==> src/rtl/bus_arb_pkg.sv <==
// Shared definitions for the bus arbiter: requester count, select width, source codes, FSM states.
// Latency: n/a (package only).
// Backpressure: n/a.
package bus_arb_pkg;

    localparam int N_REQ = 24;
    localparam int SEL_W = 5;

    // Source indices double as bus mux select codes
    localparam logic [SEL_W-1:0] SRC_R0     = 5'd0;
    localparam logic [SEL_W-1:0] SRC_R1     = 5'd1;
    localparam logic [SEL_W-1:0] SRC_R2     = 5'd2;
    localparam logic [SEL_W-1:0] SRC_R3     = 5'd3;
    localparam logic [SEL_W-1:0] SRC_R4     = 5'd4;
    localparam logic [SEL_W-1:0] SRC_R5     = 5'd5;
    localparam logic [SEL_W-1:0] SRC_R6     = 5'd6;
    localparam logic [SEL_W-1:0] SRC_R7     = 5'd7;
    localparam logic [SEL_W-1:0] SRC_R8     = 5'd8;
    localparam logic [SEL_W-1:0] SRC_R9     = 5'd9;
    localparam logic [SEL_W-1:0] SRC_R10    = 5'd10;
    localparam logic [SEL_W-1:0] SRC_R11    = 5'd11;
    localparam logic [SEL_W-1:0] SRC_R12    = 5'd12;
    localparam logic [SEL_W-1:0] SRC_R13    = 5'd13;
    localparam logic [SEL_W-1:0] SRC_R14    = 5'd14;
    localparam logic [SEL_W-1:0] SRC_R15    = 5'd15;
    localparam logic [SEL_W-1:0] SRC_HI     = 5'd16;
    localparam logic [SEL_W-1:0] SRC_LO     = 5'd17;
    localparam logic [SEL_W-1:0] SRC_ZHI    = 5'd18;
    localparam logic [SEL_W-1:0] SRC_ZLO    = 5'd19;
    localparam logic [SEL_W-1:0] SRC_PC     = 5'd20;
    localparam logic [SEL_W-1:0] SRC_MDR    = 5'd21;
    localparam logic [SEL_W-1:0] SRC_INPORT = 5'd22;
    localparam logic [SEL_W-1:0] SRC_C      = 5'd23;

    typedef enum logic {
        IDLE  = 1'b0,
        OWNED = 1'b1
    } state_t;

    // Index reached by stepping 'off' places past 'base', wrapping at N_REQ
    function automatic logic [SEL_W-1:0] rr_index(input logic [SEL_W-1:0] base, input int off);
        return SEL_W'((int'(base) + off) % N_REQ);
    endfunction

endpackage

==> src/rtl/bus_arb_rr_pick.sv <==
// Round-robin picker: first set request bit in search order last+1 .. last (wrapping).
// Latency: purely combinational.
// Backpressure: none; excl_en drops index 'last' itself from the candidates.
module bus_arb_rr_pick
    import bus_arb_pkg::*;
(
    input  logic [N_REQ-1:0] req,
    input  logic [SEL_W-1:0] last,
    input  logic             excl_en,
    output logic [SEL_W-1:0] pick,
    output logic             any_valid
);

    // Walk the search order once; the last step lands on 'last' (lowest priority)
    always_comb begin
        pick      = '0;
        any_valid = 1'b0;
        for (int off = 1; off <= N_REQ; off++) begin
            if (!any_valid && req[rr_index(last, off)] && !(excl_en && off == N_REQ)) begin
                any_valid = 1'b1;
                pick      = rr_index(last, off);
            end
        end
    end

endmodule

==> src/rtl/bus_arbiter.sv <==
// Round-robin owner arbiter for the shared datapath bus; registered one-hot grant plus encoded sel.
// Latency: one edge from request to grant on a free bus; handover at the release edge with no bubble.
// Backpressure: an owner holds the bus until it drops req (or, with BUS_ARB_TIMEOUT_EN, until timed out).
module bus_arbiter
    import bus_arb_pkg::*;
#(
    parameter int MAX_HOLD = 8
) (
    input  logic             clock,
    input  logic             clear,
    input  logic [N_REQ-1:0] req,
    output logic [N_REQ-1:0] grant,
    output logic [SEL_W-1:0] sel,
    output logic             bus_valid,
    output logic             preempt
);

    state_t           state;
    logic [SEL_W-1:0] owner;
    logic [SEL_W-1:0] last;
    logic [SEL_W-1:0] pick;
    logic             any_valid;

    // MAX_HOLD below 1 is not a meaningful configuration
    if (MAX_HOLD < 1) begin : g_max_hold_invalid
    end

`ifdef BUS_ARB_TIMEOUT_EN
    localparam int HOLD_W = (MAX_HOLD > 1) ? $clog2(MAX_HOLD) : 1;
    localparam logic [HOLD_W-1:0] HOLD_MAX = HOLD_W'(MAX_HOLD - 1);
    logic [HOLD_W-1:0] hold_cnt;
`endif

    // While owned, the owner (== last) is excluded so a timeout rotates to someone else
    bus_arb_rr_pick u_pick (
        .req       (req),
        .last      (last),
        .excl_en   (state == OWNED),
        .pick      (pick),
        .any_valid (any_valid)
    );

    // Ownership FSM with registered grant/sel/bus_valid/preempt
    always_ff @(posedge clock) begin
        if (clear) begin
            state     <= IDLE;
            owner     <= '0;
            last      <= SEL_W'(N_REQ - 1);
            grant     <= '0;
            sel       <= '0;
            bus_valid <= 1'b0;
            preempt   <= 1'b0;
`ifdef BUS_ARB_TIMEOUT_EN
            hold_cnt  <= '0;
`endif
        end else begin
            preempt <= 1'b0;
            case (state)
                IDLE: begin
                    if (any_valid) begin
                        state     <= OWNED;
                        owner     <= pick;
                        last      <= pick;
                        grant     <= N_REQ'(1) << pick;
                        sel       <= pick;
                        bus_valid <= 1'b1;
`ifdef BUS_ARB_TIMEOUT_EN
                        hold_cnt  <= '0;
`endif
                    end
                end
                OWNED: begin
                    if (!req[owner]) begin
                        if (any_valid) begin
                            owner     <= pick;
                            last      <= pick;
                            grant     <= N_REQ'(1) << pick;
                            sel       <= pick;
`ifdef BUS_ARB_TIMEOUT_EN
                            hold_cnt  <= '0;
`endif
                        end else begin
                            state     <= IDLE;
                            grant     <= '0;
                            sel       <= '0;
                            bus_valid <= 1'b0;
                        end
                    end
`ifdef BUS_ARB_TIMEOUT_EN
                    else if (hold_cnt == HOLD_MAX) begin
                        // Saturated: rotate only if someone else is waiting
                        if (any_valid) begin
                            owner    <= pick;
                            last     <= pick;
                            grant    <= N_REQ'(1) << pick;
                            sel      <= pick;
                            hold_cnt <= '0;
                            preempt  <= 1'b1;
                        end
                    end else begin
                        hold_cnt <= hold_cnt + HOLD_W'(1);
                    end
`endif
                end
                default: state <= IDLE;
            endcase
        end
    end

endmodule

==> config.mk <==
export PLATFORM = asap7
export DESIGN_NAME = bus_arbiter
export DESIGN_NICKNAME = d
export VERILOG_FILES = /design/src/rtl/bus_arb_pkg.sv /design/src/rtl/bus_arb_rr_pick.sv /design/src/rtl/bus_arbiter.sv
export SDC_FILE = /design/constraint.sdc
export NUM_CORES = 1
export LEC_CHECK = 0
export BUFFER_PORTS_ARGS = -buffer_cell BUFx4_ASAP7_75t_R
export CORE_MARGIN = 1.5
export CORE_UTILIZATION = 62
export CORNER = TC
export CTS_CLUSTER_SIZE = 16
export DETAILED_ROUTE_END_ITERATION = 6
export PLACE_DENSITY = 0.84
export SETUP_SLACK_MARGIN = 20.0
export SYNTH_ARGS = -nofsm -noshare
export SYNTH_HDL_FRONTEND = slang
export SYNTH_HIERARCHICAL = 1
export SYNTH_MINIMUM_KEEP_SIZE = 0
export SYNTH_SLANG_ARGS = --single-unit
==> constraint.sdc <==
# times in ps, capacitances in fF
create_clock -name clock -period 730 [get_ports clock]
set_input_delay 36.5 -clock clock [delete_from_list [all_inputs] [get_ports clock]]
set_output_delay 36.5 -clock clock [all_outputs]
set_load 0.5 [all_outputs]
# == After elaboration in Yosys (flattened, before gate mapping) ==
# Cells that the tools add are included.
# totals
in_bits,26
word_cells,253
register_bits,41
# op_classes
n_div,24
n_reduce_logical,50
bitwise,1
magnitude_cmp,25
eq_ne,3
shift,1
n_addsub,24
mux,119
# ops
operator,count
"32-bit by 6-bit remainder unit with 32-bit output, second input constant",24
5-bit two-way mux,31
"5-bit by 6-bit < comparator with 1-bit output, second input constant",25
1-bit binary-select mux with 5-bit select,25
24-bit two-way mux,3
"5-bit by 5-bit adder with 6-bit output, second input constant",9
1-bit two-way mux,54
"5-bit by 4-bit adder with 6-bit output, second input constant",8
24-bit case mux with 2 select lines,1
5-bit case mux with 2 select lines,3
"5-bit by 3-bit adder with 6-bit output, second input constant",4
1-bit logical AND,24
1-bit zero test,24
"1-bit by 5-bit left shift with 24-bit output, first input constant",1
"5-bit by 2-bit adder with 6-bit output, second input constant",2
"5-bit by 1-bit adder with 6-bit output, second input constant",1
"2-bit inequality test, second input constant",3
1-bit case mux with 2 select lines,2
3-bit AND reduction,1
2-bit AND reduction,1
1-bit NOT,1

# == Depth between registers and ports, before layout ==
# Gate-level depths: netlist of the first run.
# depth
word_depth,79
ltp_mapped,21

# == Modules after synthesis ==
# The synthesis of the first run kept the hierarchy.
# by_module_without_submodules
module,instances,cells_per_inst,area_each_um2,seq_area_each_um2
bus_arb_rr_pick,1,572,59.326,0.000
bus_arbiter,1,260,31.245,11.664

# == Worst setup path after synthesis of the first run ==
# Ideal clock, no wire load.
# synth_timing
path_type,flip-flop to flip-flop
startpoint,register last[1]
endpoint,register grant[3]
synth_period_minus_slack_ps,658.0
setup_ps,20.0
t_required_ps,710.0
path_stages_with_launch,20
arrival_ps,637.9
path_slack_ps,72.0
path_buffers,2
cell_sequence,DFFHQNx1 > INVx1 > BUFx3 > AND3x1 > XNOR2x2 > AND2x2 > AOI211x1 > NOR3x1 > AND5x2 > BUFx6f > AND2x4 > AO222x2 > OR4x1 > OR3x1 > OR3x1 > OR2x2 > OR4x1 > INVx1 > AND5x1 > AO21x1
# synth_via
elab_chain_len,79
# synth_lines
element,line,rtl
start: declaration,bus_arbiter.sv:20,logic [SEL_W-1:0] last;
start signal: assignment,bus_arbiter.sv:48,last <= SEL_W'(N_REQ - 1);
start signal: assignment,bus_arbiter.sv:63,last <= pick;
start signal: assignment,bus_arbiter.sv:76,last <= pick;
5-bit by 1-bit adder with 6-bit output,bus_arb_pkg.sv:42,return SEL_W'((int'(base) + off) % N_REQ);
32-bit by 6-bit remainder unit with 32-bit output,bus_arb_pkg.sv:42,
1-bit binary-select mux with 5-bit select,bus_arb_rr_pick.sv:19,"if (!any_valid && req[rr_index(last, off)] && !(excl_en && off == N_REQ)) begin"
1-bit two-way mux (implied by the code),bus_arb_rr_pick.sv:19,
1-bit two-way mux,bus_arb_rr_pick.sv:19,
1-bit zero test,bus_arb_rr_pick.sv:19,
1-bit logical AND,bus_arb_rr_pick.sv:19,
1-bit two-way mux,bus_arb_rr_pick.sv:19,
(+63 left out),n/a,
1-bit zero test,bus_arb_rr_pick.sv:19,
1-bit logical AND (2 in a row),bus_arb_rr_pick.sv:19,
5-bit two-way mux *,bus_arb_rr_pick.sv:19,
named net pick[4],bus_arbiter.sv:21,logic [SEL_W-1:0] pick;
1-bit by 5-bit left shift with 24-bit output *,"bus_arbiter.sv:64, bus_arbiter.sv:77",
24-bit two-way mux,bus_arbiter.sv:74,if (any_valid) begin
24-bit two-way mux,bus_arbiter.sv:73,if (!req[owner]) begin
24-bit case mux with 2 select lines *,bus_arbiter.sv:58,case (state)
end signal: assignment,bus_arbiter.sv:64,grant <= N_REQ'(1) << pick;
end signal: assignment,bus_arbiter.sv:77,grant <= N_REQ'(1) << pick;
end: declaration,bus_arbiter.sv:12,"output logic [N_REQ-1:0] grant,"
# The timed path passes the listed nets; every way through them passes the cells marked *. The select of a mux whose other input is x is not followed.
# A chain may end at the register's enable or synchronous reset.

# == Worst setup path in the final report of the first run ==
# layout_timing
startpoint,register last[0]
endpoint,register grant[5]
# Same word-level chain as after synthesis.

==> reports/summary.md, run 1 <==
Dividing the detail-routed wire length by the instance count gives 2.63 µm. The run gives 56 ps as the clock insertion delay at the later pin of the skew report. In this run the clock root is driven by a BUFx4_ASAP7_75t_R.

The run gives 0 as the max-slew violation count. The clock drives 40 sinks. The number of nets in the layout was 895; the number of distinct standard cells referenced by the synthesized netlist was 49. The worst setup path is launched from a flop.

The run gives 0.0367 as the M4 global-route usage. Net count of the mapped netlist: 858. The setup check on the worst reg-to-reg path leaves a slack of 32 ps.

The run gives 0.129 as the sequential cell area fraction in the yosys report. Port buffering added 55 buffers. The library cells used most frequently in the layout, excluding fill and tap cells, are INVx1_ASAP7_75t_R (89), BUFx4_ASAP7_75t_R (60), NAND2x1_ASAP7_75t_R (55), AND2x2_ASAP7_75t_R (53), OR3x1_ASAP7_75t_R (51). The post-layout minimum cycle time was 698 ps. In this run the worst hold path is classified as in -> reg. Setup violations remaining at the end of the flow were counted as 0. At the end of routability-driven placement, the weighted congestion stood at 0.653. For the relative slew slack, the log shows 0.315. The tools report the M2 global-route usage as 0.282. The starting density of the core came out at 0.633. The fraction of final layout cells sized beyond drive strength 1 came out at 0.360. The synthesized cell area came out at 90.6 µm². Yosys attributes the largest share of cell area to DFFHQNx1_ASAP7_75t_R (13%), OA211x2_ASAP7_75t_R (6.3%), NAND2x1_ASAP7_75t_R (5.4%), AND2x2_ASAP7_75t_R (5.2%), OR3x1_ASAP7_75t_R (4.9%). The run gives 143 µm² as the area of the core region. The filler cells instantiated in the layout total 718. For the total of max-cap violations, the log shows 0. In this run the remaining antenna-violating nets after routing total 0. For this run, the detailed router's first-pass iteration total came to 4. The post-route clock skew was 3.02 ps; the largest incremental delay on the critical path was 63 ps. The leading cell type in the layout, fill and taps excluded is INVx1_ASAP7_75t_R. Traced cell by cell, the critical path runs through INVx4 > BUFx10 > NAND2x1 > OA211x2 > OR3x1 > AND3x1 > AO221x1 > AND5x2 > AND3x2 > AO33x2 > OR4x1 > OR3x1 > OR3x1 > OR2x2 > OR4x1 > INVx1 > AND5x1 > AO21x1. Synthesis produced 832 cells. Of all cell types, the one taking the most synthesized area is DFFHQNx1_ASAP7_75t_R. The M3 usage in global routing is 0.265. The number of H-tree levels is 2. The most used routing layer in global routing was M2. The maximum number of pins on one net before global-route repair was 39; the area added between synthesis and finish was 8.45%.

Setup repair after global routing left no endpoint under its margin. The number of warning messages in the yosys log was 33; the first-pass GRT wire length was 3820 µm. XOR/XNOR share of the synthesized area: 0.0163. TritonCTS built the clock tree. In the routed design, unresolved DRC markers number 0.

The average cell area after synthesis was 0.109 µm²; the transition at the pin with the smallest max-transition slack was 219 ps. The share of synthesized cell area in and, or, nand and nor gates works out to 0.352. The via count came out at 8876. The synthesized-area fraction occupied by ao, oa, aoi and oai cells came out at 0.395. The final clock period utilization by the worst path was 0.956; the overall routed net length was 2520 µm. The worst setup path is captured at a flop. The diode insertion count for antenna repair came out at 0. The share of async-settable or async-resettable flops after synthesis was 0.

The via count of the first global-routing pass is 7566, and the half-perimeter wire length after detailed placement is 2030 µm. In the synthesized netlist the dominant register cell turns out to be DFFHQNx1_ASAP7_75t_R. After floorplanning, the core was divided into 44 placement rows. After synthesis the netlist holds a flip-flop and latch count of 40. The cell that appears most often on the critical path is OR3x1_ASAP7_75t_R. The aggregate global-route resource usage was 0.127; the total clock buffers created by CTS was 5. The timing-limited maximum frequency is 1430 MHz. In this design, the largest share of critical-path delay is due to simple AND/OR/NAND/NOR gates. After synthesis, the largest family of logic cells by area is compound AO/OA/AOI/OAI gates. The run finished with clean final reports.

The average via count per standard cell came out at 9.27. The remaining global-route overflow was 0. The count of routing violations after the opening detailed-route iteration was 304; the I/O pin total was 57. In this run the horizontal extent of the chip is 15.1 µm. The floorplan die area came out at 228 µm². Data on the critical path arrives at its endpoint at 744 ps. The start-to-end type of the worst setup path is reg -> reg. The critical path contains buffers and inverters numbering 3 combined. Number of endpoints with negative hold slack in the final report: 0. The maximum fanout encountered on the critical timing path was 34.

The deepest clock path buffer count came out at 2. The adder-cell area share of the yosys netlist is 0. The cell with the largest stage delay on the worst path was DFFHQNx1_ASAP7_75t_R. Data on the critical path is required at its endpoint by 776 ps. The run gives 0.687 as the post-layout utilization of the core.

Clock-pin slew was measured on the worst setup and hold paths at 23 ps. The die span in y works out to 15.1 µm. The share of the synthesized area in the top cell type came out at 0.129.
sequential cells by signal, summed over array words and instances, names as in the netlist:
signal and flops:
bus_valid 1, last 4, owner 5, state 1
grant 24, sel 5
worst register-to-register path, delay by kind of cell, from the launching register on:
| kind | cells | stage delay (ps) |
|---|---|---|
| compound gates | 4 | 154 |
| flops | 1 | 63 |
| simple gates | 11 | 381 |
| buf+inv | 3 | 91 |
through the flow:
step	setup WS, ps	TNS, ps	std cells	instance area, µm²	hold WS, ps
after floorplan	72.0	0	832	90.6	59.5
after global placement	7.92	0	945	96.1	63.8
after detailed placement	-2.97	-13.0	945	96.1	63.9
after CTS	20.5	0	953	97.4	19.4
after global routing	22.2	0	958	98.2	21.0
final	32.3	0	958	98.2	21.6
cells by family after synthesis:
family,count (synthesis)
compound gates,288
xor+xnor,9
buf+inv,157
flops,40
other cells,1
simple gates,337
layer usage:
layer / share of wire / wire, µm
M7: 0 / 0
M6: 0.0012 / 3
M5: 0.039 / 99
M4: 0.17 / 423
M3: 0.49 / 1240
M2: 0.30 / 752
synth_stat cells (2+ instances only):
cell                  instances
DFFHQNx1_ASAP7_75t_R         40
OA222x2_ASAP7_75t_R           2
OR5x1_ASAP7_75t_R             3
NAND2x1_ASAP7_75t_R          56
OR2x2_ASAP7_75t_R            23
NAND3x1_ASAP7_75t_R           2
BUFx12f_ASAP7_75t_R           2
OAI22x1_ASAP7_75t_R           4
OA211x2_ASAP7_75t_R          49
AND2x2_ASAP7_75t_R           54
OA22x2_ASAP7_75t_R            5
OR3x1_ASAP7_75t_R            51
AO32x1_ASAP7_75t_R           23
AND3x2_ASAP7_75t_R            4
AO33x2_ASAP7_75t_R           12
NOR2x1_ASAP7_75t_R           35
OA33x2_ASAP7_75t_R            2
AOI211x1_ASAP7_75t_R         12
XNOR2x1_ASAP7_75t_R           2
AND4x1_ASAP7_75t_R           25
AO21x1_ASAP7_75t_R           48
AND3x1_ASAP7_75t_R           41
BUFx6f_ASAP7_75t_R            8
BUFx2_ASAP7_75t_R            38
OA21x2_ASAP7_75t_R           31
AO221x1_ASAP7_75t_R          21
OR4x1_ASAP7_75t_R            15
NOR3x1_ASAP7_75t_R            8
INVx2_ASAP7_75t_R             2
AOI21x1_ASAP7_75t_R          21
AO22x1_ASAP7_75t_R           19
XNOR2x2_ASAP7_75t_R           6
INVx1_ASAP7_75t_R            95
AND2x4_ASAP7_75t_R            4
AOI221x1_ASAP7_75t_R          8
BUFx3_ASAP7_75t_R            11
AOI22x1_ASAP7_75t_R           8
AO222x2_ASAP7_75t_R           4
AO31x2_ASAP7_75t_R            2
AND5x1_ASAP7_75t_R           13
OAI21x1_ASAP7_75t_R          15
path summary, 6_finish.rpt:
path,from,end,cells after the start
setup / recovery,last[0],grant[5],18
hold / removal,clear,bus_valid,2
hold reg to reg,owner[4],owner[4],1
setup reg to reg,last[0],grant[5],18
layout make-up:
type,instances,area [µm²],area share
clock buffers,7,1.15,0.0117
tie cells,1,0.0437,0.000445
inverters,97,4.39,0.0447
multi-input cells,636,69.5,0.707
flip-flops and latches,40,11.7,0.119
well taps,88,2.57,0.0261
repair buffers,88,8.85,0.0901
clock inverters,1,0.0729,0.000742
what timing repair did:
action / CTS / global route
gates resized for setup: 3 / 11
pin swaps: 0 / 3
setup buffers: 0 / 3
gates cloned: 0 / 2
setup endpoints to repair: 22 / 27
hold buffers: 0 / 0
Power of run 1 is left out: the tool's default activity adds up to more than one toggle a clock period on the data nets, which glitch-free logic cannot reach.
==> run 2: changes to the inputs <==
--- a/config.mk
+++ b/config.mk
@@ -11,2 +11,3 @@
 export CORNER = TC
+export CTS_BUF_LIST = BUFx4_ASAP7_75t_R BUFx8_ASAP7_75t_R BUFx16f_ASAP7_75t_R
 export CTS_CLUSTER_SIZE = 16
==> constraint.sdc (replaced) <==
# times in ps, capacitances in fF
create_clock -name clock -period 730 [get_ports clock]
set_input_delay 73 -clock clock [delete_from_list [all_inputs] [get_ports clock]]
set_output_delay 73 -clock clock [all_outputs]
set_load 0.5 [all_outputs]
==> reports/summary.md, run 2 (synthesis results as in run 1) <==
Most used cells in the layout excluding fill and tap cells: INVx1_ASAP7_75t_R (89), BUFx4_ASAP7_75t_R (60), NAND2x1_ASAP7_75t_R (55), AND2x2_ASAP7_75t_R (53), OR3x1_ASAP7_75t_R (51) (unchanged). Registers with the most flip-flops: grant x24, owner x5, sel x5 (unchanged). The run gives 2030 µm (unchanged) as the half-perimeter wire length after detailed placement. TritonCTS built the clock tree. The total of endpoints with negative setup slack in the final report was 0 (unchanged). The post-detailed-route wirelength per cell is 2.63 µm (unchanged), and the count of routing violations after the opening detailed-route iteration is 256 (was 304). For the routed length on M4, the log shows 422 µm (was 423 µm). The cell with the largest stage delay on the worst path is DFFHQNx1_ASAP7_75t_R (unchanged). The area of the core region is 143 µm² (unchanged). The area added between synthesis and finish works out to 8.16% (was 8.45%).

The deepest clock path buffer count was 2 (unchanged); the number of buffers added on ports was 55 (unchanged). The tools report the post-route cell area as 98.0 µm² (was 98.2 µm²). The starting density of the core is 0.633 (unchanged), and the transition at the pin with the smallest max-transition slack is 219 ps (about the same).

The hold-critical path depth was 2 (unchanged); the number of nets in the layout was 895 (unchanged). The number of H-tree levels is 2 (unchanged). Cell repeated most along the worst path: OR3x1_ASAP7_75t_R (unchanged). The start-to-end type of the worst setup path was reg -> reg (unchanged).

The fraction of final layout cells sized beyond drive strength 1 came out at 0.360 (unchanged). The tools report the routability congestion estimate from global placement as 0.653 (unchanged). The sink count of the clock tree was 40 (unchanged); the count of cells along the worst register-to-register path was 18 (unchanged). First-pass GRT wire length: 3820 µm (unchanged). The remaining design rule violation count is 0 (unchanged). M2 wire length: 755 µm (was 752 µm). The total length of routed M3 wires is 1240 µm (about the same), and the final clock period utilization by the worst path is 0.957 (was 0.956).

For the diode insertion count for antenna repair, the log shows 0 (unchanged). The post-layout minimum cycle time was 699 ps (was 698 ps). Total clock buffers created by CTS: 5 (unchanged).

The relative slew slack is 0.316 (was 0.315), and the die span in y is 15.1 µm (unchanged). The overall routed net length is 2520 µm (unchanged), and the number of nets with antenna violations after detailed routing is 0 (unchanged). The number of flip-flops in the largest register is 24 (unchanged), and the maximum number of pins on one net before global-route repair is 39 (unchanged).

The logs give 0 (unchanged) for the number of endpoints with negative hold slack in the final report and 0 (unchanged) for the remaining global-route overflow. The logs give 228 µm² (unchanged) for the floorplan die area and 8884 (was 8876) for the via count. The leading cell type in the layout, fill and taps excluded is INVx1_ASAP7_75t_R (unchanged). The number of iterations in the first detailed-routing pass was 4 (unchanged). The flow ran to the end, and the final reports show no timing, DRC or antenna violations. The largest incremental delay on the critical path is 63 ps (about the same), and the clock-pin slew reported for the worst setup and hold paths after clock tree synthesis is 24 ps (was 23 ps).

Class of the most critical hold timing path: in -> reg (unchanged). The maximum fanout encountered on the critical timing path works out to 34 (unchanged). The timing-limited maximum frequency is 1430 MHz (about the same). For the via count of the first global-routing pass, the log shows 7560 (was 7566). The critical path launch point type was a flop (unchanged). The clock insertion delay at the later pin of the skew report came out at 55 ps (was 56 ps).

Register bank with the most flops: grant (unchanged). Non-filler instance count after layout: 958 (unchanged). The run gives 945 (unchanged) as the number of cells in the design after placement.

The run gives 96.1 µm² (unchanged) as the cell area after placement. The max-slew violation count was 0 (unchanged). The I/O pin total came out at 57 (unchanged). The tools report the endpoint kind of the worst setup timing path as a flop (unchanged). The horizontal extent of the die works out to 15.1 µm (unchanged).

Arrival time reported for the critical path endpoint: 745 ps (was 744 ps). The total of max-cap violations is 0 (unchanged). The logs give 2.76 ps (was 3.02 ps) for the post-route clock skew and 719 (was 718) for the count of filler cells inserted in the layout.

Root buffer cell: BUFx4_ASAP7_75t_R (unchanged). Setup repair after global routing left no endpoint under its margin. The average via count per standard cell was 9.27 (about the same).

The aggregate global-route resource usage is 0.127 (about the same). The run gives 44 (unchanged) as the number of standard-cell rows in the floorplan. Cell-by-cell listing of the critical path: INVx4 > BUFx10 > NAND2x1 > OA211x2 > OR3x1 > AND3x1 > AO221x1 > AND5x2 > AND3x2 > AO33x2 > OR4x1 > OR3x1 > OR3x1 > OR2x2 > OR4x1 > INVx1 > AND5x1 > AO21x1 (unchanged).

The critical path data required time is 777 ps (was 776 ps).
run 2: cell count changes in the layout (fill, tap and decap cells not counted), sizes merged:
cell / delta
INV: +1
BUF: -1
run 2: final timing paths:
| path | from | end | slack, ps |
|---|---|---|---|
| min | clear | bus_valid | 58 |
| min reg2reg | owner[4] | owner[4] | 65 |
| max reg2reg | last[0] | grant[5] | 31 |
| max | last[0] | grant[5] | 31 |
run 2: final cells by class:
type	instances	area (µm²)	share of cell area
multi-input cells	636	69.5	0.709
flip-flops and latches	40	11.7	0.119
repair buffers	88	8.85	0.0903
inverters	97	4.39	0.0448
well taps	88	2.57	0.0262
clock buffers	6	0.831	0.00848
clock inverters	2	0.131	0.00134
tie cells	1	0.0437	0.000446
run 2: stage by stage:
step | worst slack, ps | hold slack (ps) | util | TNS, ps
global placement | 7.92 | 63.8 | 0.672 | 0
global route | 22.3 | 57.3 | 0.685 | 0
floorplan | 72.0 | 59.5 | - | 0
detailed placement | -2.97 | 63.9 | 0.672 | -13.0
CTS | 20.5 | 55.9 | 0.679 | 0
finish | 31.4 | 57.7 | 0.685 | 0
run 2: timing repair:
action                                 in CTS  in global routing
setup buffers                               0                  3
setup endpoints to repair                  22                 27
cloned                                      0                  2
pin swaps                                   0                  3
gates resized for setup                     3                 11
endpoints found under the hold margin       0                  0
hold buffers                                0                  0
run 2: critical path: cells and delay by family, from the launching register on:
| family | cells | cell delay (ps) |
|---|---|---|
| AND/OR/NAND/NOR | 11 | 376 |
| flip-flops | 1 | 63 |
| buffers and inverters | 3 | 87 |
| AO/OA/AOI/OAI | 4 | 153 |
run 2: routing by layer:
metal  share of wire  global-route usage
M7                 0                   0
M2              0.30               0.282
M6           0.00040                   0
M5             0.040              0.0286
M4              0.17              0.0367
M3              0.49               0.265
Power of run 2 is left out for the same reason.
==> run 3: changes to the inputs <==
--- a/config.mk
+++ b/config.mk
@@ -9,3 +9,3 @@
 export CORE_MARGIN = 1.5
-export CORE_UTILIZATION = 62
+export CORE_UTILIZATION = 56
 export CORNER = TC
@@ -14,3 +14,3 @@
 export DETAILED_ROUTE_END_ITERATION = 6
-export PLACE_DENSITY = 0.84
+export PLACE_DENSITY = 0.8
 export SETUP_SLACK_MARGIN = 20.0
==> constraint.sdc (replaced) <==
# times in ps, capacitances in fF
create_clock -name clock -period 620 [get_ports clock]
set_input_delay 62 -clock clock [delete_from_list [all_inputs] [get_ports clock]]
set_output_delay 62 -clock clock [all_outputs]
set_load 2 [all_outputs]
==> reports/summary.md, run 3 (synthesis results as in run 1) <==
The run gives 0.0423 (was 0.0367) as the M4 global-route usage. Most used cells in the layout excluding fill and tap cells: BUFx3_ASAP7_75t_R (203), INVx1_ASAP7_75t_R (86), BUFx4_ASAP7_75t_R (60), NAND2x1_ASAP7_75t_R (55), AND2x2_ASAP7_75t_R (50) (was INVx1_ASAP7_75t_R (89), BUFx4_ASAP7_75t_R (60), NAND2x1_ASAP7_75t_R (55), AND2x2_ASAP7_75t_R (53), OR3x1_ASAP7_75t_R (51)). The routability congestion estimate from global placement is 0.660 (was 0.653). The run gives 3220 µm (was 2520 µm) as the overall routed net length. Remaining design rule violation count: 0 (unchanged).

The leading cell type in the layout, fill and taps excluded was BUFx3_ASAP7_75t_R (was INVx1_ASAP7_75t_R). The die span in y was 15.7 µm (was 15.1 µm); the number of H-tree levels was 2 (unchanged). The starting density of the core is 0.575 (was 0.633), and the I/O pin total is 57 (unchanged). The number of endpoints with negative hold slack in the final report was 0 (unchanged); the final clock period utilization by the worst path was 1.08 (was 0.957). The area of the core region is 158 µm² (was 143 µm²), and the number of flip-flops in the largest register is 24 (unchanged). The average via count per standard cell was 8.84 (was 9.27). Post-detailed-route wirelength per cell: 2.76 µm (was 2.63 µm). The root buffer cell was BUFx4_ASAP7_75t_R (unchanged).

TritonCTS built the clock tree. The endpoint of the worst-slack reg-to-reg timing path is grant[7] (was grant[5]). Most used routing layer in global routing: M2 (unchanged).

Setup repair after global routing could not meet its margin everywhere. The tools report the critical path launch point type as a flop (unchanged). The number of buffers added on ports is 55 (unchanged).

The fraction of final layout cells sized beyond drive strength 1 was 0.498 (was 0.360); the remaining global-route overflow was 0 (unchanged). The arrival time reported for the critical path endpoint was 715 ps (was 745 ps). The logs give 516 (was 256) for the count of routing violations after the opening detailed-route iteration and 4.19 ps (was 2.76 ps) for the post-route clock skew. The tools report the half-perimeter wire length after detailed placement as 2280 µm (was 2030 µm). The aggregate global-route resource usage is 0.139 (was 0.127). Registers with the most flip-flops: grant x24, owner x5, sel x5 (unchanged).

The number of nets in the layout was 1100 (was 895); the diode insertion count for antenna repair was 0 (unchanged). The start-to-end type of the worst setup path is reg -> reg (unchanged). The tools report the via count as 10300 (was 8884). The M2 global-route usage is 0.304 (was 0.282), and the maximum fanout encountered on the critical timing path is 7 (was 34). The run finished, with violations left. The run gives 46.3 ps (was 57.7 ps) as the smallest hold slack. The deepest clock path buffer count was 2 (unchanged); the count of cells along the worst register-to-register path was 20 (was 18). The first-pass GRT wire length is 4460 µm (was 3820 µm), and the area added between synthesis and finish is 31.3% (was 8.16%). The count of filler cells inserted in the layout was 613 (was 719). The tools report the relative slew slack as 0.342 (was 0.316). The logs give 0 (unchanged) for the number of nets with antenna violations after detailed routing and 0.298 (was 0.265) for the M3 usage in global routing.

The post-layout minimum cycle time was 670 ps (was 699 ps); the post-layout utilization of the core was 0.755 (was 0.685). For the clock insertion delay at the later pin of the skew report, the log shows 58 ps (was 55 ps). The number of standard-cell rows in the floorplan was 46 (was 44).

The cts-stage hold buffer count was 0 (unchanged). The tools report the reg-to-reg critical path startpoint as last[0] (unchanged). Worst setup path startpoint: last[0] (unchanged). The number of iterations in the first detailed-routing pass is 4 (unchanged).

The class of the most critical hold timing path was in -> reg (unchanged). The register-to-register setup slack was -50 ps (was 31 ps). The run gives 1490 MHz (was 1430 MHz) as the timing-limited maximum frequency.

The combined area of the multi-input logic cells is 70.6 µm² (was 69.5 µm²), and the total of endpoints with negative setup slack in the final report is 30 (was 0). The max-slew violation count came out at 0 (unchanged). The transition at the pin with the smallest max-transition slack was 210 ps (was 219 ps). Setup slack after layout: -49.7 ps (was 31.4 ps).

The tools report the combined flip-flop and latch cell area as 11.7 µm² (unchanged). The end point of the critical path was grant[7] (was grant[5]). The floorplan die area is 247 µm² (was 228 µm²). Clock-pin slew reported for the worst setup and hold paths after clock tree synthesis: 25 ps (was 24 ps).

The final reports fail on setup timing. The endpoint kind of the worst setup timing path was a flop (unchanged). The maximum number of pins on one net before global-route repair came out at 34 (was 39).

The total of max-cap violations was 0 (unchanged). For the critical path data required time, the log shows 665 ps (was 777 ps). The total clock buffers created by CTS is 5 (unchanged).

The horizontal extent of the die is 15.7 µm (was 15.1 µm). The register bank with the most flops is grant (unchanged). The sink count of the clock tree was 40 (unchanged); the via count of the first global-routing pass was 8611 (was 7560).
## run 3: worst min path at each step
stage,depth (start not counted),slack [ps],startpoint,end
2_1_floorplan,1,59,owner[4],owner[4]
3_3_place_gp,1,64,owner[4],owner[4]
3_5_place_dp,1,64,owner[4],owner[4]
4_1_cts,2,45,clear,state
5_1_grt,2,45,clear,state
6_report,2,46,clear,owner[4]
## run 3: final cells by class
type,count,area share
Clock buffer,6,0.00699
Clock inverter,1,0.000490
Inverter,97,0.0375
Multi-Input combinational cell,635,0.594
Sequential cell,40,0.0981
Tap cell,92,0.0226
Tie cell,1,0.000368
Timing Repair Buffer,294,0.240
## run 3: timing repair
action                                  CTS  global route
setup buffers                            13            16
cloned                                    2             2
gates resized for setup                  28            21
pin swaps                                37            23
endpoints found under the setup margin   30            37
## run 3: stage by stage
step	setup TNS, ps	area [µm²]	setup WS (ps)	std cells
3_3_place_gp	-220	113	-21.0	1126
3_5_place_dp	-338	113	-28.3	1126
2_1_floorplan	-272	91.2	-26.2	832
5_1_grt	-1248	119	-57.6	1166
6_report	-992	119	-49.7	1166
4_1_cts	-283	116	-23.1	1148
## run 3: metal layers
| metal | routed length (µm) | vias to the layer above | share of wire |
|---|---|---|---|
| M4 | 551 | 190 | 0.17 |
| M5 | 134 | 14 | 0.042 |
| M6 | 11 | 2 | 0.0034 |
| M3 | 1600 | 1246 | 0.50 |
| M7 | 4 | - | 0.0012 |
| M1 | - | 3611 | - |
| M2 | 919 | 5241 | 0.29 |
## run 3: worst max-delay path, stage by stage (launching register included)
cell,delay [ps]
DFFHQNx1_ASAP7_75t_R,58
INVx2_ASAP7_75t_R,26
BUFx6f_ASAP7_75t_R,24
BUFx6f_ASAP7_75t_R,16
OA21x2_ASAP7_75t_R,23
XNOR2x2_ASAP7_75t_R,41
OA22x2_ASAP7_75t_R,31
AND2x4_ASAP7_75t_R,20
AO221x1_ASAP7_75t_R,40
AND5x2_ASAP7_75t_R,36
BUFx6f_ASAP7_75t_R,25
AND4x1_ASAP7_75t_R,19
AO222x2_ASAP7_75t_R,43
OR4x1_ASAP7_75t_R,34
OR3x1_ASAP7_75t_R,31
OR3x1_ASAP7_75t_R,34
OR2x2_ASAP7_75t_R,30
OR4x1_ASAP7_75t_R,41
INVx1_ASAP7_75t_R,18
AND5x1_ASAP7_75t_R,40
AO21x1_ASAP7_75t_R,19
Power of run 3 is left out for the same reason.
